### src/rtl/audio_pkg.sv
// Shared types and helpers for the codec sample path.
//   CODEC_W       : audio_codec word width (24)
//   codec_word_t  : signed codec word
//   wr_state_t    : DAC writer state (PREFILL / STREAM)
//   to_codec_word : left-justify an n-bit sample (already sign-extended
//                   to CODEC_W) into the codec word, low bits zero
package audio_pkg;
  localparam int CODEC_W = 24;

  typedef logic signed [CODEC_W-1:0] codec_word_t;

  typedef enum logic {PREFILL = 1'b0, STREAM = 1'b1} wr_state_t;

  // Exact inverse of capture truncation: the sample lands in bits
  // [CODEC_W-1 -: n] and the rest are zero; no rounding.
  function automatic codec_word_t to_codec_word(input codec_word_t s,
                                                input int unsigned n);
    return codec_word_t'(s <<< (CODEC_W - n));
  endfunction
endpackage

### src/rtl/sample_fifo.sv
// Small synchronous sample FIFO with first-word-fall-through head.
//   clk, rst    : clock, synchronous active-high reset (empties FIFO)
//   push, wdata : store wdata this edge (caller guarantees !full)
//   pop         : drop head this edge (caller guarantees !empty)
//   head        : current head sample (combinational read)
//   level       : occupancy 0..DEPTH, tracked independently of pointers
//   full, empty : occupancy flags
module sample_fifo #(
  parameter int N     = 16,
  parameter int DEPTH = 16,
  parameter int AW    = $clog2(DEPTH)
) (
  input  logic          clk,
  input  logic          rst,
  input  logic          push,
  input  logic [N-1:0]  wdata,
  input  logic          pop,
  output logic [N-1:0]  head,
  output logic [AW:0]   level,
  output logic          full,
  output logic          empty
);
  logic [N-1:0]  mem [DEPTH];
  logic [AW-1:0] wr_ptr, rd_ptr;

  // Storage needs no reset; pointers/level define what is valid.
  always_ff @(posedge clk) begin
    if (push) mem[wr_ptr] <= wdata;
  end

  always_ff @(posedge clk) begin
    if (rst) begin
      wr_ptr <= '0;
      rd_ptr <= '0;
      level  <= '0;
    end else begin
      if (push) wr_ptr <= wr_ptr + 1'b1;  // wraps modulo DEPTH
      if (pop)  rd_ptr <= rd_ptr + 1'b1;
      case ({push, pop})
        2'b10:   level <= level + 1'b1;
        2'b01:   level <= level - 1'b1;
        default: level <= level;
      endcase
    end
  end

  assign head  = mem[rd_ptr];
  assign full  = (level == (AW+1)'(DEPTH));
  assign empty = (level == '0);
endmodule

### src/rtl/codec_sample_writer.sv
// Playback writer: buffers mono N-bit samples and feeds the audio_codec
// DAC write handshake, duplicating each widened sample to both channels.
//   clk, rst          : clock, synchronous active-high reset
//   inSample/inValid/inReady : producer sample stream
//   mute              : zero DAC data (FIFO still drains)
//   write_ready/write : codec DAC handshake, write = write_ready & ~rst
//   writedata_left/right : 24-bit DAC words (identical)
//   level             : FIFO occupancy
//   underrunCount     : saturating underrun event count
//   streaming         : state == STREAM
module codec_sample_writer
  import audio_pkg::*;
#(
  parameter int N     = 16,
  parameter int DEPTH = 16,
  parameter int AW    = $clog2(DEPTH)
) (
  input  logic               clk,
  input  logic               rst,
  input  logic [N-1:0]       inSample,
  input  logic               inValid,
  output logic               inReady,
  input  logic               mute,
  input  logic               write_ready,
  output logic               write,
  output logic [CODEC_W-1:0] writedata_left,
  output logic [CODEC_W-1:0] writedata_right,
  output logic [AW:0]        level,
  output logic [15:0]        underrunCount,
  output logic               streaming
);
  wr_state_t   state, state_nxt;
  logic        push, pop, underrun, full, empty;
  logic [N-1:0] head;
  codec_word_t word;

  assign inReady = ~rst & ~full;
  assign push    = inValid & inReady;
  assign write   = write_ready & ~rst;

  sample_fifo #(.N(N), .DEPTH(DEPTH), .AW(AW)) u_fifo (
    .clk   (clk),
    .rst   (rst),
    .push  (push),
    .wdata (inSample),
    .pop   (pop),
    .head  (head),
    .level (level),
    .full  (full),
    .empty (empty)
  );

  always_ff @(posedge clk) begin
    if (rst) state <= PREFILL;
    else     state <= state_nxt;
  end

  // Word defaults to zero; only a non-empty STREAM transfer carries data.
  // An empty transfer is an underrun even if a push lands the same cycle:
  // the pushed sample goes into the FIFO, it is never forwarded.
  always_comb begin
    state_nxt = state;
    pop       = 1'b0;
    underrun  = 1'b0;
    word      = '0;
    case (state)
      PREFILL: begin
        if (level >= (AW+1)'(DEPTH/2)) state_nxt = STREAM;
      end
      STREAM: begin
        if (write) begin
          if (empty) begin
            underrun  = 1'b1;
            state_nxt = PREFILL;
          end else begin
            pop = 1'b1;
            if (!mute) word = to_codec_word(codec_word_t'(signed'(head)), N);
          end
        end
      end
      default: state_nxt = PREFILL;
    endcase
  end

  always_ff @(posedge clk) begin
    if (rst)
      underrunCount <= '0;
    else if (underrun && underrunCount != 16'hFFFF)
      underrunCount <= underrunCount + 16'd1;
  end

  assign writedata_left  = word;
  assign writedata_right = word;
  assign streaming       = (state == STREAM);
endmodule

### config.mk
export PLATFORM = ihp-sg13g2
export DESIGN_NAME = codec_sample_writer
export DESIGN_NICKNAME = d
export VERILOG_FILES = /design/src/rtl/audio_pkg.sv /design/src/rtl/sample_fifo.sv /design/src/rtl/codec_sample_writer.sv
export SDC_FILE = /design/constraint.sdc
export NUM_CORES = 1
export LEC_CHECK = 0
export BUFFER_PORTS_ARGS = -buffer_cell sg13g2_buf_1
export CORE_MARGIN = 20
export CORE_UTILIZATION = 25
export CTS_BUF_LIST = sg13g2_buf_4
export DETAILED_ROUTE_END_ITERATION = 12
export GPL_ROUTABILITY_DRIVEN = 0
export PLACE_DENSITY = 0.44
export SLEW_MARGIN = 20
export SYNTH_ARGS = -nofsm -noshare
export SYNTH_HDL_FRONTEND = slang
export SYNTH_SLANG_ARGS = --single-unit
### constraint.sdc
create_clock -name clk -period 2.6 [get_ports clk]
set_input_delay 0.52 -clock clk [delete_from_list [all_inputs] [get_ports clk]]
set_output_delay 0.52 -clock clk [all_outputs]
set_load 0.01 [all_outputs]
==> qor_table.md, run 1 <==
| Parameter | This run |
| --- | --- |
| Netlist Area Pre-Place | 26,100 um2 |
| Area contributors post-synth | sg13g2_dfrbpq_1 (54%), sg13g2_mux2_1 (20%), sg13g2_mux4_1 (9.3%), sg13g2_buf_8 (2.4%), sg13g2_buf_1 (2.4%) |
| Multi-input combinational cell area | 10,000 um2 |
| Inserted tap cell count | 0 |
| Area of all placed cells without fillers | 29,600 um2 |
| Cell type with the highest aggregate area in the netlist | sg13g2_dfrbpq_1 |
| Sequential cell area fraction in the yosys report | 54.4% |
| DR pass1 iterations | 4 |
| Violations in the final reports | max-fanout violations |
| Clock slew at reported path FFs | 50 ps |
| Max-capacitance violation count | 0 |
| Time the final worst path needs with I/O delays and setup | 2340 ps |
| Clock buffer count from CTS | 74 |
| Detailed-placement wirelength estimate | 38,500 um |
| Buffer and inverter count on the worst path | 4 |
| Port Buffer Count | 76 |
| Result of the run | finished, violations left |
| RSZ-0062 raised after global routing | false |
| Crit path capture type | output pin |
| Largest net degree at the start of global routing | 17 |
| Sequence of cells on the critical path | buf_8 > buf_2 > buf_8 > mux4_1 > mux2_1 > a21o_1 > buf_1 |
| Worst clock skew | 22.5 ps |
| Pin slew with the least headroom to its limit | 419 ps |
| Power per cell area | 315 nW/um2 |
| Growth of design area from synthesis to finish | 13.1% |
| Net Switching | 1.52 mW |
| Crit-path slowest cell | sg13g2_dfrbpq_2 |
| Via count of the first global-routing pass | 9,729 |
| Area inside the core boundary | 103,000 um2 |
| Total negative slack for setup checks | 0 ps |
| Clock Tree Root | sg13g2_buf_4 |
| Cell type group with the largest total delay on the critical path | buffers and inverters |
| Number of inserted diodes | 0 |
| Layout filler cell count | 6,725 |
| Drc violations | 0 |
| Total routing resource utilization after global routing | 5.27% |
| Fraction of power consumed by combinational cells | 4.9% |
| Synthesized area per cell | 25.5 um2 |
| Area of the die | 132,000 um2 |
| Flip-flop and latch count after synthesis | 290 |
| # rows | 84 |
| Number of top-level pins | 93 |
| Worst-case clock buffer depth | 3 |
| CP Launch Type | register |
| Fraction of final layout cells sized beyond drive strength 1 | 9.37% |
| Post-place instance area | 28,200 um2 |
| Number of nets with antenna violations after detailed routing | 0 |
| Post-detailed-route via-to-cell ratio | 5.81 |
| Wire length of the first global-routing pass | 77,600 um |
| Slowest cell delay on critical path | 310 ps |
| Number of warnings reported in the yosys synthesis log | 1 |
| Final critical-path share of the clock period | 89.9% |
| TritonCTS clock tree | done |
| Hold/Removal Path Class | in -> reg |
| Worst endpoint required time | 2080 ps |
| Crit Path Category | reg -> out |
| Portion of total power attributed to sequential cells | 69.2% |
| Total congestion overflow | 0 |
| Skew-Pair Late Insertion Delay | 450 ps |
| Count of mapped cells out of synthesis | 1,024 |
| Number of vias in the routed layout | 8,677 |
| Nets@finish | 1,482 |
| Register Area | 14,200 um2 |
| Worst IR Drop VDD | 2960 uV |
| CP most frequent cell | sg13g2_buf_8 |
| Cell-internal power | 7.78 mW |
| Final-report max-slew violation count | 0 |
| Initial antenna violation count | 0 |
| Max Freq | 428 MHz |
| Die Y | 363 um |
| Per-cell routed wire length | 35.5 um |
| Total number of H-tree levels | 4 |
| Final setup violation count | 0 |
| CP max FO | 8 |
| Number of DRC violations after detailed-routing iteration 0 | 293 |
| Hold Violations, Final | 0 |
| Wirelength, routed | 53,100 um |
| Initial Utilization | 25.5% |
| Switching power share of the total | 16.4% |
| Clock sink count | 290 |
| Overall die width | 363 um |
| Pins over their fanout limit | 1 |
| Number of buffers added for setup after CTS | 0 |
| Area fraction of the dominant cell type after synthesis | 54.4% |
| Part of the power in the clock network | 25.8% |
| Cell with the most instances after synthesis | sg13g2_dfrbpq_1 |
| Synth Flop Type | sg13g2_dfrbpq_1 |
| Leakage power summed over all cells | 4690 nW |
| Relative slew slack | 83.3% |
| Post-synth top cells | sg13g2_dfrbpq_1 (290), sg13g2_mux2_1 (285), sg13g2_buf_1 (87), sg13g2_mux4_1 (64), sg13g2_and4_1 (29) |
| CP arrival | 1820 ps |
| Count of unique library cells instantiated by Yosys | 36 |
==> timing repair <==
action / in CTS / in global routing
gates resized for setup: 0 / 2
hold buffers: 0 / 0
endpoints found under the setup margin: 0 / 30
==> cell type report <==
class                   count  area share (%)
flip-flops and latches    290            48.1
clock inverters            28           0.595
repair buffers            202            5.74
clock buffers              81            3.98
multi-input cells         573            33.9
inverters                  14           0.258
tie cells                 306            7.51
==> state kept, by name, summed over array words and instances, names as in the netlist, named ones only <==
name and count:
u_fifo.rd_ptr 4, underrunCount 16, streaming 1, u_fifo.mem 256, u_fifo.level 5, u_fifo.wr_ptr 4
==> worst paths after layout <==
kind	start	endpoint	slack (ps)	cells after the start
worst max-delay path	register	writedata_left[20]	260	7
worst min-delay path	inSample[9]	u_fifo.mem[2][9]	260	2
worst max register to register	u_fifo.level[2]	u_fifo.mem[11][8]	680	7
worst min register to register	u_fifo.wr_ptr[1]	u_fifo.wr_ptr[1]	310	1
==> power groups by stage <==
stage,sequential (mW),combinational [mW],clock [mW]
2_1_floorplan,6.49,0.392,0
3_3_place_gp,6.52,0.455,0
3_5_place_dp,6.53,0.454,0
4_1_cts,6.45,0.459,2.45
5_1_grt,6.46,0.512,2.68
6_report,6.45,0.458,2.40
==> per-layer routing <==
metal,track usage (%),part of all wire [%],wire length (um)
Metal2,11.5,49,25800
Metal3,9.71,50,26700
Metal4,0.0672,1.0,529
Metal5,0,0.0094,5
==> stage by stage <==
stage	utilization, %	setup WS [ps]	hold slack (ps)	cells	total power, mW
3_3_place_gp	27.5	352	309	1385	6.98
5_1_grt	28.8	21.5	167	1494	9.64
3_5_place_dp	27.5	304	309	1385	6.98
4_1_cts	28.8	5.83	213	1494	9.36
2_1_floorplan	-	747	298	1328	6.88
6_report	28.8	264	263	1494	9.31
==> cell families after synthesis <==
logic type	after synthesis	share of synthesized area (%)
xor+xnor	2	0.111
mux	349	29.1
simple gates	161	6.47
buf+inv	159	7.30
flops	290	54.4
other cells	2	0.0555
compound gates	61	2.59
==> placed cells by master (no fill, tap or decap), drive strengths merged <==
master / count
nor3: 11
mux2: 285
nand3b: 2
nor2b: 15
nand3: 16
nor2: 20
or3: 4
a22oi: 9
and4: 29
and3: 5
xnor2: 2
mux4: 64
tiehi: 290
a21o: 16
a221oi: 7
buf: 283
inv: 42
dfrbpq: 290
nor4: 6
tielo: 16
o21ai: 9
a21oi: 20
or4: 5
nand2: 14
or2: 3
nand2b: 1
and2: 11
nand4: 19
Note: power is estimated with default switching activity, not from simulation.
==> run 2: changes to the inputs <==
Settings changed: ABC_AREA from default to 1, CORE_UTILIZATION 25 to 35, PLACE_DENSITY 0.44 to 0.56.
==> qor_table.md, run 2 <==
| Parameter | This run |
| --- | --- |
| Worst endpoint required time | 2080 ps |
| Pin slew with the least headroom to its limit | 437 ps |
| Result of the run | complete, no violations |
| Synth Flop Type | sg13g2_dfrbpq_1 |
| CP arrival | 1830 ps |
| Total number of H-tree levels | 3 |
| Power per cell area | 301 nW/um2 |
| Area contributors post-synth | sg13g2_dfrbpq_1 (56%), sg13g2_o21ai_1 (14%), sg13g2_nand2_1 (8.7%), sg13g2_a21oi_1 (5.7%), sg13g2_buf_1 (4.6%) |
| Wire length of the first global-routing pass | 82,300 um |
| Clock sink count | 290 |
| Growth of design area from synthesis to finish | 17.1% |
| Area fraction of the dominant cell type after synthesis | 55.8% |
| CP Launch Type | register |
| Max Freq | 425 MHz |
| Depth of the worst register-to-register path | 12 |
| Detailed-placement wirelength estimate | 40,500 um |
| Post-synth top cells | sg13g2_o21ai_1 (398), sg13g2_nand2_1 (305), sg13g2_dfrbpq_1 (290), sg13g2_inv_1 (171), sg13g2_buf_1 (160) |
| Largest net degree at the start of global routing | 9 |
| Overall die width | 310 um |
| Clock buffer count from CTS | 65 |
| Number of vias in the routed layout | 12.0k |
| Net Switching | 1.54 mW |
| Inserted tap cell count | 0 |
| Per-cell routed wire length | 24.2 um |
| Worst IR Drop VDD | 8520 uV |
| Start of the worst register-to-register path | underrunCount[0] |
| Number of nets with antenna violations after detailed routing | 0 |
| Fraction of power consumed by combinational cells | 5.0% |
| Setup Slack @ Placement | 214 ps |
| Flip-flop and latch count after synthesis | 290 |
| Number of warnings reported in the yosys synthesis log | 1 |
| Cell type with the highest aggregate area in the netlist | sg13g2_dfrbpq_1 |
| Cell with the most instances after synthesis | sg13g2_o21ai_1 |
| Total Power Consumption | 8.97 mW |
| Time the final worst path needs with I/O delays and setup | 2350 ps |
| Hold Violations, Final | 0 |
| TritonCTS clock tree | done |
| Number of inserted diodes | 0 |
| Hold/Removal Path Class | in -> reg |
| Worst clock skew | 17.8 ps |
| Commonest non-fill, non-tap cell in the layout | sg13g2_o21ai_1 |
| DR pass1 iterations | 5 |
| Skew-Pair Late Insertion Delay | 440 ps |
| Instance count after placement with tap cells included | 2,101 |
| Biggest registers after layout | u_fifo.mem x256, underrunCount x16, u_fifo.level x5 |
| Count of mapped cells out of synthesis | 1,685 |
| Netlist Area Pre-Place | 25,400 um2 |
| Cell-internal power | 7.43 mW |
| Most used cells in the layout excluding fill and tap cells | sg13g2_o21ai_1 (398), sg13g2_nand2_1 (305), sg13g2_tiehi (290), sg13g2_dfrbpq_1 (289), sg13g2_buf_1 (234) |
| Initial antenna violation count | 0 |
| Final setup violation count | 0 |
| Number of DRC violations after detailed-routing iteration 0 | 573 |
| Worst setup margin | 246 ps |
| Portion of total power attributed to sequential cells | 71.1% |
| Wirelength, routed | 53,400 um |
| Worst-case clock buffer depth | 3 |
| Area of the die | 95,900 um2 |
| Total negative slack for setup checks | 0 ps |
| Nets@finish | 2,189 |
| # rows | 70 |
| Total congestion overflow | 0 |
| Flip-flop count of the largest register, all copies and words added | 256 |
| Relative slew slack | 82.6% |
| Post-place instance area | 28,600 um2 |
| Port Buffer Count | 76 |
| Part of the power in the clock network | 23.9% |
| Clock Tree Root | sg13g2_buf_4 |
| Final critical-path share of the clock period | 90.6% |
| Post-layout util | 41.8% |
| Final-report max-slew violation count | 0 |
| Area inside the core boundary | 71,300 um2 |
| Post-detailed-route via-to-cell ratio | 5.46 |
| Fraction of final layout cells sized beyond drive strength 1 | 5.81% |
| Initial Utilization | 35.7% |
| Max-capacitance violation count | 0 |
| Via count of the first global-routing pass | 12.2k |
| Number of top-level pins | 93 |
| Number of buffers added for setup after CTS | 0 |
| Final worst hold slack | 286 ps |
| Crit Path Category | reg -> out |
| Sequential cell area fraction in the yosys report | 55.8% |
| Crit path capture type | output pin |
| Number of cells on the worst hold path | 3 |
| Hold wc startpoint | inSample[10] |
| RSZ-0062 raised after global routing | false |
| Pins over their fanout limit | 0 |
| Total routing resource utilization after global routing | 7.21% |
| Leakage power summed over all cells | 2660 nW |
| Clock slew at reported path FFs | 50 ps |
| Count of unique library cells instantiated by Yosys | 22 |
| Synthesized area per cell | 15.1 um2 |
| Die Y | 310 um |
| Area of all placed cells without fillers | 29,800 um2 |
| Number of hold buffers added after cts | 0 |
| Switching power share of the total | 17.2% |
| Drc violations | 0 |
| Post-layout instance count excluding filler cells | 2,204 |
| Register with the most flip-flops | u_fifo.mem |
| CP max FO | 8 |
## run 2: layout make-up
class | count | area (um2)
fill | 4540 | 41400
sequential | 290 | 14200
tie | 306 | 2220
timing repair buffer | 274 | 2140
inverter | 171 | 940
multi-input combinational | 1060 | 9120
clock inverter | 38 | 238
clock buffer | 65 | 943
## run 2: layer usage
metal   global-route usage [%]  vias up  share of wire (%)  wire length (um)
Metal5                       0        -                  0                 0
Metal4                       0        0                1.8               948
Metal3                    12.6      147                 47             25300
Metal2                    16.6     5435                 51             27200
Metal1                       -     6452                  -                 -
## run 2: worst max-delay path, stage by stage (launching register included)
cell and delay (ps):
sg13g2_dfrbpq_1 230, sg13g2_buf_4 160, sg13g2_buf_2 140, sg13g2_buf_2 160, sg13g2_buf_1 160, sg13g2_o21ai_1 90, sg13g2_nand3_1 50, sg13g2_nand3_1 160
sg13g2_a21oi_1 140, sg13g2_buf_1 120
## run 2: what timing repair did
item | 4_1_cts | 5_1_grt
setup endpoints to repair | 18 | 26
gates cloned | 0 | 0
resized for setup | 1 | 18
## run 2: final timing paths
| check | endpoint | slack (ps) |
|---|---|---|
| worst min register to register | register | 290 |
| worst max-delay path | writedata_left[14] | 250 |
| worst max register to register | underrunCount[2] | 530 |
| worst min-delay path | u_fifo.mem[12][10] | 290 |
## run 2: cell families after synthesis
| logic type | count (synthesis) | share of synthesized area (%) |
|---|---|---|
| simple gates | 490 | 15.2 |
| flops | 290 | 55.8 |
| buf+inv | 333 | 8.31 |
| compound gates | 558 | 19.9 |
| xor+xnor | 12 | 0.684 |
| other cells | 2 | 0.0570 |
## run 2: power by group through the flow
stage	combinational [mW]	sequential [mW]	clock, mW
finish	0.446	6.38	2.15
global route	0.514	6.39	2.38
CTS	0.442	6.38	2.18
detailed placement	0.439	6.46	0
global placement	0.435	6.45	0
floorplan	0.326	6.44	0
